### config.mk
export PLATFORM = asap7
export DESIGN_NAME = fpc_tag_ctrl_flat
export DESIGN_NICKNAME = d
export VERILOG_FILES = /design/src/rtl/fpc_tag_ctrl_pkg.sv /design/src/rtl/fpc_tag_ctrl_if.sv /design/src/rtl/fpc_tag_ctrl_ring.sv /design/src/rtl/fpc_tag_ctrl.sv /design/src/flat_wrapper.sv
export SDC_FILE = /design/constraint.sdc
export NUM_CORES = 1
export LEC_CHECK = 0
export BUFFER_PORTS_ARGS = -buffer_cell BUFx2_ASAP7_75t_R
export CAP_MARGIN = 0
export CORE_UTILIZATION = 63
export CORNER = TC
export CTS_BUF_LIST = BUFx8_ASAP7_75t_R
export DETAILED_ROUTE_END_ITERATION = 8
export PLACE_DENSITY = 0.95
export RECOVER_POWER = 50
export SLEW_MARGIN = 20
export SYNTH_ARGS = -nofsm -noshare
export SYNTH_HDL_FRONTEND = slang
export SYNTH_SLANG_ARGS = --single-unit
### constraint.sdc
# times in ps, capacitances in fF
create_clock -name clock -period 690 [get_ports clock]
set_clock_uncertainty 15 [all_clocks]
set_input_delay 138 -clock clock [delete_from_list [all_inputs] [get_ports clock]]
set_output_delay 138 -clock clock [all_outputs]
set_load 5 [all_outputs]
### src/rtl/fpc_tag_ctrl_pkg.sv
// ============================================================================
// Module  : fpc_tag_ctrl_pkg
// Brief   : Shared constants, completion-tag layout and helpers for the
//           FPC read-tag scheduler.
// Revision: 1.0 - initial release
// ============================================================================
`default_nettype none

package fpc_tag_ctrl_pkg;

    localparam int NUM_CH      = 4;
    localparam int TAG_W       = 8;
    localparam int TAG_CH_LSB  = 4;
    localparam int TAG_LOW_MSB = 2;

    // Completion tag layout: {2'b0, ch[1:0], 1'b0, low[2:0]}
    typedef struct packed {
        logic [1:0]           ch;
        logic [TAG_LOW_MSB:0] low;
    } cpl_fields_t;

    function automatic cpl_fields_t tag_unpack(input logic [TAG_W-1:0] tag);
        cpl_fields_t f;
        f.ch  = tag[TAG_CH_LSB +: 2];
        f.low = tag[TAG_LOW_MSB:0];
        return f;
    endfunction

    function automatic logic [TAG_W-1:0] tag_pack(input logic [1:0] ch,
                                                  input logic [TAG_LOW_MSB:0] low);
        return {2'b00, ch, 1'b0, low};
    endfunction

    function automatic logic [2:0] popcount4(input logic [NUM_CH-1:0] v);
        return 3'(v[0]) + 3'(v[1]) + 3'(v[2]) + 3'(v[3]);
    endfunction

endpackage

`default_nettype wire

### src/rtl/fpc_tag_ctrl_if.sv
// ============================================================================
// Module  : fpc_tag_ctrl_if
// Brief   : Request, completion and release signals of the FPC tag scheduler.
// Revision: 1.0 - initial release
// ============================================================================
`default_nettype none

interface fpc_tag_ctrl_if #(
    parameter int NBITS_TAG_LOW = 3
);
    import fpc_tag_ctrl_pkg::*;

    localparam int NBL   = NBITS_TAG_LOW;
    localparam int DEPTH = 1 << NBL;
    localparam int OUT_W = $clog2(NUM_CH * DEPTH + 1);

    logic [NUM_CH-1:0]     rr_valid;
    logic [NUM_CH*NBL-1:0] rr_tag_low;
    logic [NUM_CH-1:0]     rr_ready;
    logic                  cpl_valid;
    logic [TAG_W-1:0]      cpl_tag;
    logic                  cpl_last;
    logic [NUM_CH-1:0]     done_valid;
    logic [NUM_CH*NBL-1:0] done_tag_low;
    logic [NUM_CH-1:0]     done_ack;
    logic [NUM_CH-1:0]     chan_flush;
    logic [NUM_CH-1:0]     idle;
    logic [OUT_W-1:0]      outstanding;
    logic                  cpl_err;

    modport master (
        output rr_ready, cpl_valid, cpl_tag, cpl_last, done_ack, chan_flush,
        input  rr_valid, rr_tag_low, done_valid, done_tag_low, idle,
               outstanding, cpl_err
    );

    modport slave (
        input  rr_ready, cpl_valid, cpl_tag, cpl_last, done_ack, chan_flush,
        output rr_valid, rr_tag_low, done_valid, done_tag_low, idle,
               outstanding, cpl_err
    );

endinterface

`default_nettype wire

### src/rtl/fpc_tag_ctrl_ring.sv
// ============================================================================
// Module  : fpc_tag_ring
// Brief   : One channel's tag ring: issue, completion marking, in-order
//           release and flush draining.
// Revision: 1.0 - initial release
// ============================================================================
`default_nettype none

module fpc_tag_ring #(
    parameter int NBITS_TAG_LOW = 3
) (
    input  logic                     clock,
    input  logic                     reset,
    input  logic                     flush,
    input  logic                     issue_allow,
    input  logic                     rr_ready,
    output logic                     rr_valid,
    output logic [NBITS_TAG_LOW-1:0] rr_tag_low,
    output logic                     issue,
    input  logic                     cpl_en,
    input  logic [NBITS_TAG_LOW-1:0] cpl_low,
    output logic                     cpl_hit,
    input  logic                     done_ack,
    output logic                     done_valid,
    output logic [NBITS_TAG_LOW-1:0] done_tag_low,
    output logic                     idle
);

    localparam int NBL   = NBITS_TAG_LOW;
    localparam int DEPTH = 1 << NBL;
    localparam logic [NBL:0] PTR_ONE = (NBL+1)'(1);

    // Pointers carry one extra wrap bit so full and empty are distinguishable
    logic [NBL:0]       wptr;
    logic [NBL:0]       rptr;
    logic [DEPTH-1:0]   inflight;
    logic [DEPTH-1:0]   done;
    logic [NBL-1:0]     wslot;
    logic [NBL-1:0]     rslot;
    logic               full;
    logic               empty;
    logic               head_done;
    logic               pop_head;

    assign wslot = wptr[NBL-1:0];
    assign rslot = rptr[NBL-1:0];
    assign empty = (wptr == rptr);
    assign full  = (wptr[NBL] != rptr[NBL]) && (wslot == rslot);

    assign rr_valid     = ~reset & ~full & ~flush & issue_allow;
    assign rr_tag_low   = wslot;
    assign issue        = rr_valid & rr_ready;
    assign cpl_hit      = cpl_en & inflight[cpl_low];
    assign head_done    = ~empty & done[rslot];
    assign done_valid   = head_done & ~flush;
    assign done_tag_low = rslot;
    assign idle         = empty;
    // While flushing, completed head entries drain one per cycle without an ack
    assign pop_head     = head_done & (flush | done_ack);

    always_ff @(posedge clock) begin
        if (reset) begin
            wptr     <= '0;
            rptr     <= '0;
            inflight <= '0;
            done     <= '0;
        end else begin
            if (issue) begin
                wptr            <= wptr + PTR_ONE;
                inflight[wslot] <= 1'b1;
                done[wslot]     <= 1'b0;
            end
            if (cpl_hit) begin
                inflight[cpl_low] <= 1'b0;
                done[cpl_low]     <= 1'b1;
            end
            if (pop_head) begin
                rptr        <= rptr + PTR_ONE;
                done[rslot] <= 1'b0;
            end
        end
    end

endmodule

`default_nettype wire

### src/rtl/fpc_tag_ctrl.sv
// ============================================================================
// Module  : fpc_tag_ctrl
// Brief   : Read-tag scheduler for four FPC read channels with a global
//           in-flight limit and in-order tag release.
// Revision: 1.0 - initial release
// ============================================================================
`default_nettype none

module fpc_tag_ctrl
    import fpc_tag_ctrl_pkg::*;
#(
    parameter logic [NUM_CH-1:0] ENABLE          = 4'b0011,
    parameter int                NBITS_TAG_LOW   = 3,
    parameter int                MAX_OUTSTANDING = 16
) (
    input  logic          clock,
    input  logic          reset,
    fpc_tag_ctrl_if.slave bus
);

    localparam int NBL   = NBITS_TAG_LOW;
    localparam int DEPTH = 1 << NBL;
    localparam int OUT_W = $clog2(NUM_CH * DEPTH + 1);
    localparam logic [OUT_W-1:0] MAX_CNT = OUT_W'(MAX_OUTSTANDING);

    logic [OUT_W-1:0]      outstanding;
    logic                  cpl_err;
    logic                  issue_allow;
    logic                  cpl_evt;
    cpl_fields_t           cpl_f;
    logic [NUM_CH-1:0]     issue;
    logic [NUM_CH-1:0]     cpl_hit;
    logic [NUM_CH-1:0]     rr_valid;
    logic [NUM_CH-1:0]     done_valid;
    logic [NUM_CH-1:0]     idle;
    logic [NUM_CH*NBL-1:0] rr_tag_low;
    logic [NUM_CH*NBL-1:0] done_tag_low;
    logic                  unused_ok;

    assign cpl_f       = tag_unpack(bus.cpl_tag);
    assign cpl_evt     = bus.cpl_valid & bus.cpl_last;
    assign issue_allow = (outstanding < MAX_CNT);

    generate
        for (genvar i = 0; i < NUM_CH; i++) begin : g_ch
            if (ENABLE[i]) begin : g_ring
                fpc_tag_ring #(
                    .NBITS_TAG_LOW(NBL)
                ) u_ring (
                    .clock        (clock),
                    .reset        (reset),
                    .flush        (bus.chan_flush[i]),
                    .issue_allow  (issue_allow),
                    .rr_ready     (bus.rr_ready[i]),
                    .rr_valid     (rr_valid[i]),
                    .rr_tag_low   (rr_tag_low[i*NBL +: NBL]),
                    .issue        (issue[i]),
                    .cpl_en       (cpl_evt && (cpl_f.ch == 2'(i))),
                    .cpl_low      (cpl_f.low[NBL-1:0]),
                    .cpl_hit      (cpl_hit[i]),
                    .done_ack     (bus.done_ack[i]),
                    .done_valid   (done_valid[i]),
                    .done_tag_low (done_tag_low[i*NBL +: NBL]),
                    .idle         (idle[i])
                );
            end else begin : g_off
                assign rr_valid[i]                = 1'b0;
                assign rr_tag_low[i*NBL +: NBL]   = '0;
                assign issue[i]                   = 1'b0;
                assign cpl_hit[i]                 = 1'b0;
                assign done_valid[i]              = 1'b0;
                assign done_tag_low[i*NBL +: NBL] = '0;
                assign idle[i]                    = 1'b1;
            end
        end
    endgenerate

    // At most one channel can match a completion, so the decrement is 0 or 1
    always_ff @(posedge clock) begin
        if (reset) begin
            outstanding <= '0;
            cpl_err     <= 1'b0;
        end else begin
            outstanding <= outstanding + OUT_W'(popcount4(issue)) - OUT_W'(|cpl_hit);
            cpl_err     <= cpl_evt & ~(|cpl_hit);
        end
    end

    assign bus.rr_valid     = rr_valid;
    assign bus.rr_tag_low   = rr_tag_low;
    assign bus.done_valid   = done_valid;
    assign bus.done_tag_low = done_tag_low;
    assign bus.idle         = idle;
    assign bus.outstanding  = outstanding;
    assign bus.cpl_err      = cpl_err;

    assign unused_ok = ^{cpl_f, bus.rr_ready, bus.done_ack, bus.chan_flush};

endmodule

`default_nettype wire

### src/flat_wrapper.sv
// flat-port wrapper written by rule: the top's interface ports become plain ports
module fpc_tag_ctrl_flat import fpc_tag_ctrl_pkg::*;
#(
    parameter logic [NUM_CH-1:0] ENABLE          = 4'b0011,
    parameter int                NBITS_TAG_LOW   = 3,
    parameter int                MAX_OUTSTANDING = 16
)
  (clock, reset, bus_rr_ready, bus_cpl_valid, bus_cpl_tag, bus_cpl_last, bus_done_ack, bus_chan_flush, bus_rr_valid, bus_rr_tag_low, bus_done_valid, bus_done_tag_low, bus_idle, bus_outstanding, bus_cpl_err);
  fpc_tag_ctrl_if #(.NBITS_TAG_LOW(NBITS_TAG_LOW)) bus_i ();
  input  logic clock;
  input  logic reset;
  input wire logic [$bits(bus_i.rr_ready)-1:0] bus_rr_ready;
  input wire logic [$bits(bus_i.cpl_valid)-1:0] bus_cpl_valid;
  input wire logic [$bits(bus_i.cpl_tag)-1:0] bus_cpl_tag;
  input wire logic [$bits(bus_i.cpl_last)-1:0] bus_cpl_last;
  input wire logic [$bits(bus_i.done_ack)-1:0] bus_done_ack;
  input wire logic [$bits(bus_i.chan_flush)-1:0] bus_chan_flush;
  output wire logic [$bits(bus_i.rr_valid)-1:0] bus_rr_valid;
  output wire logic [$bits(bus_i.rr_tag_low)-1:0] bus_rr_tag_low;
  output wire logic [$bits(bus_i.done_valid)-1:0] bus_done_valid;
  output wire logic [$bits(bus_i.done_tag_low)-1:0] bus_done_tag_low;
  output wire logic [$bits(bus_i.idle)-1:0] bus_idle;
  output wire logic [$bits(bus_i.outstanding)-1:0] bus_outstanding;
  output wire logic [$bits(bus_i.cpl_err)-1:0] bus_cpl_err;
  assign bus_i.rr_ready = bus_rr_ready;
  assign bus_i.cpl_valid = bus_cpl_valid;
  assign bus_i.cpl_tag = bus_cpl_tag;
  assign bus_i.cpl_last = bus_cpl_last;
  assign bus_i.done_ack = bus_done_ack;
  assign bus_i.chan_flush = bus_chan_flush;
  assign bus_rr_valid = bus_i.rr_valid;
  assign bus_rr_tag_low = bus_i.rr_tag_low;
  assign bus_done_valid = bus_i.done_valid;
  assign bus_done_tag_low = bus_i.done_tag_low;
  assign bus_idle = bus_i.idle;
  assign bus_outstanding = bus_i.outstanding;
  assign bus_cpl_err = bus_i.cpl_err;
  fpc_tag_ctrl #(.ENABLE(ENABLE), .NBITS_TAG_LOW(NBITS_TAG_LOW), .MAX_OUTSTANDING(MAX_OUTSTANDING)) u_core (.clock(clock), .reset(reset), .bus(bus_i));
endmodule
Word-level counts from Yosys, hierarchy flattened
Index checks and enable logic that the tools add are counted.
Widths: inputs -> output; s select.
{ "totals": {"regBits": 55, "ram_bits": 0, "input_bits": 24, "latch_bits": 0, "output_inout_bits": 43, "memories": 0, "romBits": 0} }
{ "op_classes": {"magnitude_cmp": 11, "n_reduce_logical": 11, "n_bitwise": 43, "n_div": 0, "n_mul": 0, "eq_ne": 7, "shift": 0, "n_addsub": 7, "n_mux": 34} }
{ "op_table": {"columns": ["cell", "count"], "rows": [
  ["$mux 8", 16],
  ["$and 8x8->8", 6],
  ["$not 8->8", 5],
  ["$or 8x8->8", 4],
  ["$lt 3x4->1 const B", 5],
  ["$and 1x1->1", 18],
  ["$add 4x1->4 const B", 4],
  ["$demux 1 s3", 5],
  ["$ge 3x1->1 const B", 5],
  ["$bmux 1 s3", 4],
  ["$logic_and 1x1->1", 9],
  ["$mux 1", 9],
  ["$eq 4x4->1", 2],
  ["$not 1->1", 8],
  ["$add 6x3->6", 1],
  ["$eq 3x3->1", 2],
  ["$lt 6x5->1 const B", 1],
  ["$sub 6x1->6", 1],
  ["$add 1x1->2", 1],
  ["$eq 2x1->1 const B", 1],
  ["$logic_not 2->1", 1],
  ["$ne 1x1->1", 2],
  ["$or 1x1->1", 2],
  ["$reduce_or 2->1", 1]
]} }

Depth between registers and ports, before layout
Gate-level depths: netlist of the first run.
{ "depth": {"word_depth": 14, "mapped_depth": 13, "mapped_depth_nobuf": 12} }

Hierarchy
From an unflattened synthesis of the first run, not the netlist that was laid out.
{ "hier_totals": {"cells_unflattened": 440, "area_unflattened_um2": 52.488} }
{ "modules_own_cells": {"columns": ["mod", "n_inst", "area_per_inst_um2", "cells_per_inst"], "rows": [
  ["fpc_tag_ring (u_core.g_ch[1].g_ring.u_ring)", 1, 22.555, 185],
  ["fpc_tag_ring (u_core.g_ch[0].g_ring.u_ring)", 1, 21.957, 183],
  ["fpc_tag_ctrl", 1, 7.975, 72]
]} }

Least setup slack after synthesis of the first run
Ideal clock, no wire load.
{ "synth_path": {"path_type": "in2reg", "start": "in bus_cpl_tag[1]", "end": "reg u_core.outstanding[2], in the netlist u_core.bus.outstanding[2]", "setup_slack_ps": 194.1, "arrival_ps": 463.8, "cell_stages": 12, "required_ps": 657.8, "path_buffers": 2, "setup_time_ps": 17.2, "cell_sequence": "BUFx4f > AO21x1 > AO33x2 > OA211x2 > BUFx2 > NOR2x1 > XNOR2x2 > NOR2x1 > FAx1 > XNOR2x2 > XNOR2x2 > AND2x2"} }
{ "synth_via": {"elab_chain_cells": 5, "word_cells_on_any_way": 8, "cone_classes": "add/sub (1); mux (4); bitwise (2); reduce/logical (1)"} }
{ "synth_lines": {"columns": ["element", "line_no", "rtl"], "rows": [
  ["from (decl)", "flat_wrapper.sv:14", "input wire logic [$bits(bus_i.cpl_tag)-1:0] bus_cpl_tag;"],
  ["$bmux 1 s3", "fpc_tag_ctrl_ring.sv:53", "assign cpl_hit = cpl_en & inflight[cpl_low];"],
  ["$mux 1 (implied by the code)", "fpc_tag_ctrl_ring.sv:53", null],
  ["$and 1x1->1", "fpc_tag_ctrl_ring.sv:53", null],
  ["$reduce_or 2->1 *", "fpc_tag_ctrl.sv:84", "outstanding <= outstanding + OUT_W'(popcount4(issue)) - OUT_W'(|cpl_hit);"],
  ["$sub 6x1->6 *", "fpc_tag_ctrl.sv:84", null],
  ["to (signal assigned)", "fpc_tag_ctrl.sv:84", null],
  ["to (decl)", "fpc_tag_ctrl.sv:26", "logic [OUT_W-1:0] outstanding;"]
]} }
Mark *: on every way between the ends. The rest lies on a longest branch, timed or not. The select of a mux whose other input is x is not followed.
A chain may end at the register's enable or synchronous reset.

Worst setup path after layout of the first run
{ "layout_path": {"start": "in reset", "end": "reg u_core.outstanding[2], in the netlist u_core.bus.outstanding[2]"} }
{ "layout_via": {"elab_chain_cells": 8, "word_cells_on_any_way": 12, "cone_classes": "add/sub (3); bitwise (9)"} }
{ "layout_lines": {"columns": ["element", "line_no", "rtl"], "rows": [
  ["from (decl)", "flat_wrapper.sv:11", "input logic reset;"],
  ["$not 1->1", "fpc_tag_ctrl_ring.sv:50", "assign rr_valid = ~reset & ~full & ~flush & issue_allow;"],
  ["$and 1x1->1 (3 in series)", "fpc_tag_ctrl_ring.sv:50", null],
  ["$and 1x1->1", "fpc_tag_ctrl_ring.sv:52", "assign issue = rr_valid & rr_ready;"],
  ["$add 1x1->2", "fpc_tag_ctrl_pkg.sv:35", "return 3'(v[0]) + 3'(v[1]) + 3'(v[2]) + 3'(v[3]);"],
  ["$add 6x3->6", "fpc_tag_ctrl.sv:84", null],
  ["$sub 6x1->6", "fpc_tag_ctrl.sv:84", null]
]} }
Parallel ways exist; a longest one is shown, timed or not.

==> impl_metrics.yaml, run 1 <==
outcome:
  status: "finished clean"
worst_setup_path:
  required_ps: 714
  critical_path.startpoint: "reset"
  critPathMaxFanout: 19
  setup.worst_path.end_class: "flop"
  critPathTopFamily: "simple AND/OR/NAND/NOR gates"
  worstPathArrival_ps: 552
  r2r_start: "u_core.g_ch[1].g_ring.u_ring.rptr[1]$_SDFFE_PP0P_"
  crit_buf_inv: 3
  slowest_stage: "AND4x1"
  critPathLaunchType: "input pin"
  crit_type: "input pin to flop"
  critPathMaxStageDelay_ps: 74
  crit_chain: "BUFx2 > INVx1 > AND3x1 > AND4x1 > AOI21x1 > NOR2x1 > INVx1 > FAx1 > XNOR2x2 > XNOR2x2 > AND2x2"
synthesis:
  ys_types: 36
  yosysWarnings: 1
  ys_ff_latch: 55
  netlist_area_um2: 49.94
  ys.flop_type: "DFFHQNx1"
  ys_seq_area_share_pct: 32.12
  synthArstFlopShare_pct: 0
  syn_avg_cell_area_um2: 0.1189
  synthCells: 420
layout:
  n_antenna_cell: 0
  utilization_pct: 67.78
  area_delta_synth_final_pct: 3.853
  final_cell_mix: "INVx1, DFFHQNx1, BUFx2"
  seq_area_um2: 16.04
  fillCellCount: 377
  drive_gt1_share_pct: 32.17
  multiInputGateArea_um2: 26.70
  final_common_cell: "INVx1"
  final_cells: 493
  nets: 453
sta:
  fmax_mhz: 1893
  fin_tns_setup_ps: 0
  rsz0062_at_grt: "no"
  final.period_utilization_pct: 76.54
  setup_violations: 0
  max_slew_margin_pct: 62.62
  drv_slew: 0
  fin_crit_ps: 528.2
  hold_viol: 0
  tightestPinTransition_ps: 119.6
drt:
  drt-m2-wl_um: 317
  drt-total-wl_um: 871
  drt_iter0_drc: 93
  viasPerCell: 6.925
  ant_nets: 0
  drcViolationCount: 0
  m4WireLength_um: 112
  routed-via-count: 3414
  wl_m3_um: 414
  wl_per_cell_um: 1.767
  first_pass_iters: 3
floorplan:
  die_w_um: 10.90
  coreArea_um2: 76.52
  initial_utilization_pct: 65.26
  dieHeight_um: 10.90
  dieArea_um2: 118.9
  rows: 32
  pin_count: 67
global_route:
  grt_pass1_wl_um: 1427
  first_global_vias: 3099
  grt_max_degree: 39
  grt_remaining_overflow: 0
  grt_usage_pct: 9.003
clock_network:
  cts_buffers: 5
  h-tree-depth: 2
  clk_pin_slew_worst_paths_ps: 20
  post_cts_resized: 0
  root_buffer: "BUFx8"
  cts_max_path_buffers: 2
  clk_latency_ps: 51
  cts_sinks: 55
  cts_setup_buffers: 0
  cts_tree: "built"
  ctsHoldBuffers: 0
pwr:
  pwr-share-seq_pct: 51.4
  p_int_uw: 140.1
  comb_power_share_pct: 20.0
  power.leakage_nw: 49.82
  clock_power_share_pct: 28.6
  switchingPower_uw: 56.98
  total_power_uw: 197.1
  switching_share_pct: 28.90
  irDropWorstVdd_mv: 1.397
  powerDensity_nw_per_um2: 3801
hold_path:
  hp-start: "u_core.g_ch[1].g_ring.u_ring.inflight[7]$_SDFF_PP0_"
  min_path_type: "flop to flop"
place:
  dp_hpwl_um: 652.1
  gp_congestion: 0.5481
  numPortBuffers: 39
  placed_cells: 485
run:
  cap_viol_max_count: 0
[cells in the mapped netlist, types with 12 or more instances]
cell type | count | share of area [%]
AND3x1 | 32 | 5.6
BUFx2 | 45 | 6.6
AND2x2 | 23 | 4.0
INVx1 | 57 | 5.0
NAND2x1 | 35 | 6.1
XNOR2x2 | 13 | 4.2
AO21x1 | 18 | 3.2
OA211x2 | 23 | 5.4
OR2x2 | 12 | 2.1
NOR2x1 | 19 | 3.3
DFFHQNx1 | 55 | 32
[logic make-up (layout without fill, tap and decap cells)]
| kind of cell | after synthesis | in the layout | share of synthesized area (%) |
|---|---|---|---|
| AO/OA/AOI/OAI | 82 | 82 | 18.77 |
| AND/OR/NAND/NOR | 145 | 145 | 26.89 |
| other | 2 | 18 | 0.1752 |
| buffers and inverters | 112 | 105 | 14.19 |
| adder cells (fa/ha/maj) | 1 | 1 | 0.4088 |
| XOR/XNOR | 23 | 23 | 7.445 |
| flip-flops | 55 | 55 | 32.12 |
[final cells by class]
class,instances,area share [%]
repair buffers,40,5.651
flip-flops and latches,55,30.92
inverters,57,4.807
multi-input cells,251,51.48
clock buffers,5,1.687
tie cells,18,1.518
well taps,64,3.599
clock inverters,3,0.3374
[per-layer routing]
metal | GRT usage, % | vias up | part of all wire, %
M1 | - | 1349 | -
M2 | 21.27 | 1763 | 36
M3 | 17.43 | 265 | 48
M4 | 2.541 | 37 | 13
M5 | 2.569 | 0 | 3.0
M6 | 0 | 0 | 0
M7 | 0 | - | 0
[worst reg2reg max path: stages (launching register included)]
cell	delay [ps]
DFFHQNx1	99
XOR2x2	55
OR4x1	20
AND4x1	71
AOI21x1	55
NOR2x1	24
INVx1	14
FAx1	36
OA21x2	32
AOI21x1	10
XNOR2x2	29
AND2x2	19
[stage by stage]
stage / setup WS [ps] / hold WS, ps / area (um2)
floorplan: 194.1 / 43.99 / 50.64
detailed placement: 127.9 / 46.42 / 50.84
finish: 161.8 / 45.87 / 51.86
CTS: 187.1 / 46.45 / 51.89
global placement: 133.4 / 45.99 / 50.84
global route: 148.0 / 47.31 / 51.86
[power groups by stage]
stage | combinational (mW) | sequential, mW | clock [mW]
after CTS | 0.0394 | 0.101 | 0.0566
final | 0.0394 | 0.101 | 0.0564
after floorplan | 0.0365 | 0.105 | 0
after global placement | 0.0388 | 0.105 | 0
after global routing | 0.0410 | 0.101 | 0.0589
after detailed placement | 0.0393 | 0.105 | 0
[final timing paths]
path	slack [ps]	endpoint	depth (start not counted)
min reg2reg	46	u_core.g_ch[1].g_ring.u_ring.inflight[7]$_SDFF_PP0_	1
min	46	u_core.g_ch[1].g_ring.u_ring.inflight[7]$_SDFF_PP0_	1
max reg2reg	200	u_core.bus.outstanding[4]$_SDFF_PP0_	11
max	162	u_core.bus.outstanding[2]$_SDFF_PP0_	11
[state kept, by name (all words and copies together), names as in the netlist]
name and flops:
u_core.g_ch.g_ring.u_ring.inflight 16, u_core.bus.cpl_err 1, u_core.g_ch.g_ring.u_ring.rptr 8, u_core.bus.outstanding 6, u_core.g_ch.g_ring.u_ring.done 16, u_core.g_ch.g_ring.u_ring.wptr 8
No activity file was read; power rests on OpenSTA's default activity.
==> inputs of run 2 (changes only) <==
- ABC_AREA: unset -> 1
- CORE_UTILIZATION: 63 -> 59
- PLACE_DENSITY: 0.95 -> 0.94
- clock period: 690 -> 490 ps (I/O delays scaled with it)
==> run 2 against run 1 <==
  * Sequential power up 47%
  * Sequential share of layout area down 1.5 points
  * Clock power up 34%
  * Die area up 8.9%
  * Largest cell class unchanged
  * Highest routed layer unchanged
==> impl_metrics.yaml, run 2 <==
sta:
  whs_ps: 46.67
  fin_crit_ps: 448.2
  final.period_utilization_pct: 91.46
  fin_ws_ps: 41.85
  rsz0062_at_grt: "no"
  setup_violations: 0
  hold_viol: 0
  fmax_mhz: 2231
  max_slew_margin_pct: 62.30
  fin_tns_setup_ps: 0
  tightestPinTransition_ps: 120.6
  drv_slew: 0
synthesis:
  netlist_area_um2: 51.88
  synth_common_cells: "INVx1, NOR2x1, DFFHQNx1, BUFx2, AO21x1"
  syn_avg_cell_area_um2: 0.1163
  synthArstFlopShare_pct: 0
  ys_ff_latch: 55
  synth_area_leaders: "DFFHQNx1, NOR2x1, BUFx2"
  yosys.area.top_type: "DFFHQNx1"
  synth_most_common_cell: "INVx1"
  ys_seq_area_share_pct: 30.92
  synth-simple-area-share_pct: 26.39
  synth_comb_area_leader: "simple AND/OR/NAND/NOR gates"
  yosysWarnings: 1
  ys_types: 35
  synthAdderAreaFrac_pct: 0.3935
  ys.flop_type: "DFFHQNx1"
  synthCells: 446
  yosys.area_share.xor_xnor_pct: 4.132
  synth_compound_gate_area_share_pct: 24.09
  yosysTopAreaCellShare_pct: 30.92
pwr:
  clock_power_share_pct: 24.2
  irDropWorstVdd_mv: 2.090
  power.leakage_nw: 49.16
  switching_share_pct: 32.54
  pwr-share-seq_pct: 47.3
  comb_power_share_pct: 28.5
  total_power_uw: 312.8
  p_int_uw: 211.0
  powerDensity_nw_per_um2: 5735
  switchingPower_uw: 101.8
floorplan:
  dieHeight_um: 11.38
  pin_count: 67
  die_w_um: 11.38
  initial_utilization_pct: 60.49
  rows: 34
  coreArea_um2: 85.76
  dieArea_um2: 129.4
worst_setup_path:
  slowest_stage: "DFFHQNx1"
  crit_chain: "XOR2x1 > NOR2x1 > NAND2x1 > NOR2x1 > INVx1 > AND3x1 > AND2x2 > BUFx2"
  crit_top_cell: "NOR2x1"
  crit_buf_inv: 2
  critPathMaxStageDelay_ps: 94
  setup.worst_path.end_class: "primary output"
  crit_type: "flop to primary output"
  worstRegToRegCells: 11
  rr_endpoint: "u_core.bus.outstanding[4]$_SDFF_PP0_"
  required_ps: 377
  r2r_start: "u_core.g_ch[1].g_ring.u_ring.rptr[1]$_SDFFE_PP0P_"
  critPathLaunchType: "flop"
  critPathCapture: "bus_done_valid[1]"
  worstPathArrival_ps: 335
  path_depth: 8
  critPathMaxFanout: 9
  critPathTopFamily: "simple AND/OR/NAND/NOR gates"
  critical_path.startpoint: "u_core.g_ch[1].g_ring.u_ring.rptr[1]$_SDFFE_PP0P_"
  r2r_setup_slack_ps: 75
layout:
  final_common_cell: "INVx1"
  design_area_um2: 54.54
  multiInputGateArea_um2: 28.47
  seq_area_um2: 16.04
  final_cell_mix: "INVx1, NOR2x1, DFFHQNx1"
  nets: 486
  fillCellCount: 434
  area_delta_synth_final_pct: 5.143
  n_antenna_cell: 0
  drive_gt1_share_pct: 21.96
  reg_top3: "u_core.g_ch.g_ring.u_ring.done (16), u_core.g_ch.g_ring.u_ring.inflight (16)"
drt:
  routed-via-count: 3546
  viasPerCell: 6.716
  ant_nets: 0
  drcViolationCount: 0
  first_pass_iters: 4
  wl_m3_um: 456
  m4WireLength_um: 118
  drt-m2-wl_um: 303
  drt_iter0_drc: 96
  wl_per_cell_um: 1.731
  drt-total-wl_um: 914
clock_network:
  post_cts_resized: 0
  h-tree-depth: 2
  cts_max_path_buffers: 2
  cts_sinks: 55
  ctsHoldBuffers: 0
  cts_buffers: 5
  clk_latency_ps: 49
  cts_setup_buffers: 0
  root_buffer: "BUFx8"
  cts_tree: "built"
  clk_pin_slew_worst_paths_ps: 18
global_route:
  grt_pass1_wl_um: 1494
  grt_usage_pct: 9.007
  grt_remaining_overflow: 0
  grt_max_degree: 21
  first_global_vias: 3470
place:
  numPortBuffers: 39
  gp_congestion: 0.5673
  place_ws_ps: 52.98
  dp_hpwl_um: 725.1
  dpl-instance-area_um2: 53.74
outcome:
  status: "finished clean"
hold_path:
  min_path_type: "flop to flop"
  hp-start: "u_core.g_ch[0].g_ring.u_ring.inflight[0]$_SDFF_PP0_"
  holdPathStages: 1
run:
  cap_viol_max_count: 0
-- run 2: area by class of cell --
class	instances	area share, %
clock buffers	5	1.604
clock inverters	1	0.08019
inverters	68	5.533
multi-input cells	268	52.21
flip-flops and latches	55	29.40
well taps	68	3.635
tie cells	18	1.443
repair buffers	45	6.095
-- run 2: worst min path at each step --
stage | slack [ps] | to
2_1_floorplan | 44 | u_core.g_ch[0].g_ring.u_ring.inflight[0]$_SDFF_PP0_
3_3_place_gp | 47 | u_core.g_ch[0].g_ring.u_ring.inflight[0]$_SDFF_PP0_
3_5_place_dp | 46 | u_core.g_ch[0].g_ring.u_ring.inflight[0]$_SDFF_PP0_
4_1_cts | 47 | u_core.g_ch[0].g_ring.u_ring.inflight[0]$_SDFF_PP0_
5_1_grt | 48 | u_core.g_ch[0].g_ring.u_ring.inflight[0]$_SDFF_PP0_
6_report | 47 | u_core.g_ch[0].g_ring.u_ring.inflight[0]$_SDFF_PP0_
-- run 2: power groups by stage --
stage	clock network (mW)	logic, mW	registers [mW]
global placement	0	0.0879	0.153
global route	0.0793	0.0931	0.148
finish	0.0756	0.0892	0.148
detailed placement	0	0.0894	0.153
floorplan	0	0.0811	0.152
CTS	0.0759	0.0897	0.148
-- run 2: through the flow --
step,utilization [%],instances
2_1_floorplan,-,462
3_3_place_gp,62.67,522
3_5_place_dp,62.67,522
4_1_cts,63.74,528
5_1_grt,63.60,528
6_report,63.60,528
-- run 2: kinds of logic after synthesis --
| logic type | Yosys count |
|---|---|
| and+or+nand+nor | 146 |
| buffers and inverters | 121 |
| AOI/OAI and AO/OA | 108 |
| DFF | 55 |
| xor gates and xnor gates | 13 |
| other | 2 |
| adders and majority gates | 1 |
-- run 2: metal layers --
metal,up-vias,global-route usage (%),part of all wire [%]
M7,-,0,0
M6,0,0,0
M5,0,2.815,3.8
M4,36,2.906,13
M3,258,18.40,50
M2,1831,19.67,33
M1,1421,-,-
==> inputs of run 3 (changes only) <==
- CORE_ASPECT_RATIO: unset -> 1.2
- GPL_ROUTABILITY_DRIVEN: unset -> 0
==> run 3 against run 2 <==
  * Largest power group unchanged
  * First-iteration DRC count is 6.3% lower
  * Clock power is 15% higher
  * Final cell count rose by 1.5%
  * Wire length increased by 3.7%
  * Critical path depth fell by 1
  * Critical endpoint is now bus_done_valid[0]
==> impl_metrics.yaml, run 3 (synthesis results as in run 2) <==
outcome:
  status: "finished clean"
drt:
  viasPerCell: 6.735
  drcViolationCount: 0
  wl_per_cell_um: 1.769
  first_pass_iters: 3
  drt_iter0_drc: 90
  drt-total-wl_um: 948
  ant_nets: 0
  routed-via-count: 3610
clock_network:
  clk_pin_slew_worst_paths_ps: 21
  cts_setup_buffers: 0
  ctsHoldBuffers: 0
  root_buffer: "BUFx8"
  cts_tree: "built"
  cts_sinks: 55
  cts_buffers: 5
  cts_max_path_buffers: 2
  h-tree-depth: 2
  post_cts_resized: 0
  clk_latency_ps: 51
worst_setup_path:
  crit_chain: "INVx1 > NAND2x1 > OA22x2 > AO21x1 > AOI21x1 > AND2x2 > BUFx2"
  setup.worst_path.end_class: "primary output"
  critPathLaunchType: "flop"
  r2r_setup_slack_ps: 74
  r2r_start: "u_core.g_ch[1].g_ring.u_ring.rptr[1]$_SDFFE_PP0P_"
  critPathTopFamily: "flip-flops"
  crit_type: "flop to primary output"
  worstRegToRegCells: 11
  critical_path.startpoint: "u_core.g_ch[0].g_ring.u_ring.rptr[0]$_SDFFE_PP0P_"
  required_ps: 377
  critPathMaxStageDelay_ps: 90
  worstPathArrival_ps: 335
  critPathMaxFanout: 9
  slowest_stage: "DFFHQNx1"
  crit_buf_inv: 2
  rr_endpoint: "u_core.bus.outstanding[4]$_SDFF_PP0_"
sta:
  rsz0062_at_grt: "no"
  fin_crit_ps: 447.7
  drv_slew: 0
  fin_tns_setup_ps: 0
  fmax_mhz: 2234
  max_slew_margin_pct: 67.06
  final.period_utilization_pct: 91.36
  hold_viol: 0
  setup_violations: 0
  tightestPinTransition_ps: 105.4
global_route:
  grt_max_degree: 19
  grt_remaining_overflow: 0
  grt_pass1_wl_um: 1550
  first_global_vias: 3493
  grt_usage_pct: 9.122
layout:
  n_antenna_cell: 0
  fillCellCount: 451
  final_common_cell: "INVx1"
  final_cell_mix: "INVx1, NOR2x1, DFFHQNx1"
  reg_top3: "u_core.g_ch.g_ring.u_ring.done (16), u_core.g_ch.g_ring.u_ring.inflight (16)"
  nets: 486
  utilization_pct: 64.54
  drive_gt1_share_pct: 22.29
  area_delta_synth_final_pct: 6.042
place:
  numPortBuffers: 39
  dp_hpwl_um: 759.2
floorplan:
  dieArea_um2: 129.6
  dieHeight_um: 12.27
  rows: 37
  die_w_um: 10.56
  coreArea_um2: 85.23
  pin_count: 67
  initial_utilization_pct: 60.86
hold_path:
  min_path_type: "flop to flop"
  holdPathEnd: "u_core.g_ch[1].g_ring.u_ring.inflight[6]$_SDFF_PP0_"
  hp-start: "u_core.g_ch[1].g_ring.u_ring.inflight[6]$_SDFF_PP0_"
  holdPathStages: 1
run:
  cap_viol_max_count: 0
pwr:
  irDropWorstVdd_mv: 2.645
  total_power_uw: 324.9
  power.leakage_nw: 49.48
  powerDensity_nw_per_um2: 5906
run 3: changes by cell type in the layout (fill, tap and decap cells not counted):
cell,change
BUFx3,+1
BUFx2,-1
INVx5,+1
BUFx8,+1
run 3: report_power, final:
part	internal (mW)	switching (mW)	leakage (nW)
clock network	0.0435	0.0438	1.59
logic	0.0336	0.0564	35.8
registers	0.142	0.00603	12.1
run 3: worst max-delay path by stage:
stage / end / slack, ps / depth (start not counted)
after floorplan: u_core.bus.outstanding[4]$_SDFF_PP0_ / 86 / 12
after global placement: u_core.bus.outstanding[4]$_SDFF_PP0_ / 56 / 12
after detailed placement: u_core.bus.outstanding[4]$_SDFF_PP0_ / 49 / 12
after CTS: bus_done_valid[1] / 47 / 8
after global routing: bus_done_valid[0] / 34 / 7
final: bus_done_valid[0] / 42 / 7
run 3: metrics by stage:
| stage | hold slack (ps) | instance area [um2] | cells | worst slack, ps |
|---|---|---|---|---|
| 2_1_floorplan | 43.85 | 52.58 | 462 | 86.44 |
| 3_3_place_gp | 46.32 | 53.92 | 528 | 56.04 |
| 3_5_place_dp | 46.55 | 53.92 | 528 | 48.63 |
| 4_1_cts | 48.27 | 55.11 | 536 | 46.81 |
| 5_1_grt | 49.76 | 55.01 | 536 | 33.86 |
| 6_report | 48.08 | 55.01 | 536 | 42.33 |
run 3: worst reg2reg max path, stage by stage (launching register included):
cell	delay, ps
DFFHQNx1	94
XOR2x1	44
NOR3x1	22
AOI21x1	19
NAND2x1	32
XOR2x2	44
AOI21x1	28
FAx1	37
NOR2x1	19
AOI21x1	14
AOI21x1	15
OA21x2	24
run 3: routing by layer:
layer / vias to the layer above / share of wire (%) / track usage (%) / wire [um]
M1: 1422 / - / - / -
M2: 1940 / 32 / 17.22 / 305
M3: 212 / 55 / 21.49 / 523
M4: 36 / 8.3 / 2.353 / 79
M5: 0 / 4.1 / 2.744 / 39
M6: 0 / 0 / 0 / 0
M7: - / 0 / 0 / 0
run 3: final cells by class:
type | count | area (um2) | area share (%)
Tie cell | 18 | 0.7873 | 1.431
Inverter | 68 | 3.018 | 5.486
Multi-Input combinational cell | 268 | 28.47 | 51.76
Clock inverter | 2 | 0.1458 | 0.2650
Timing Repair Buffer | 45 | 3.339 | 6.069
Sequential cell | 55 | 16.04 | 29.15
Clock buffer | 6 | 1.050 | 1.908
Tap cell | 74 | 2.158 | 3.923
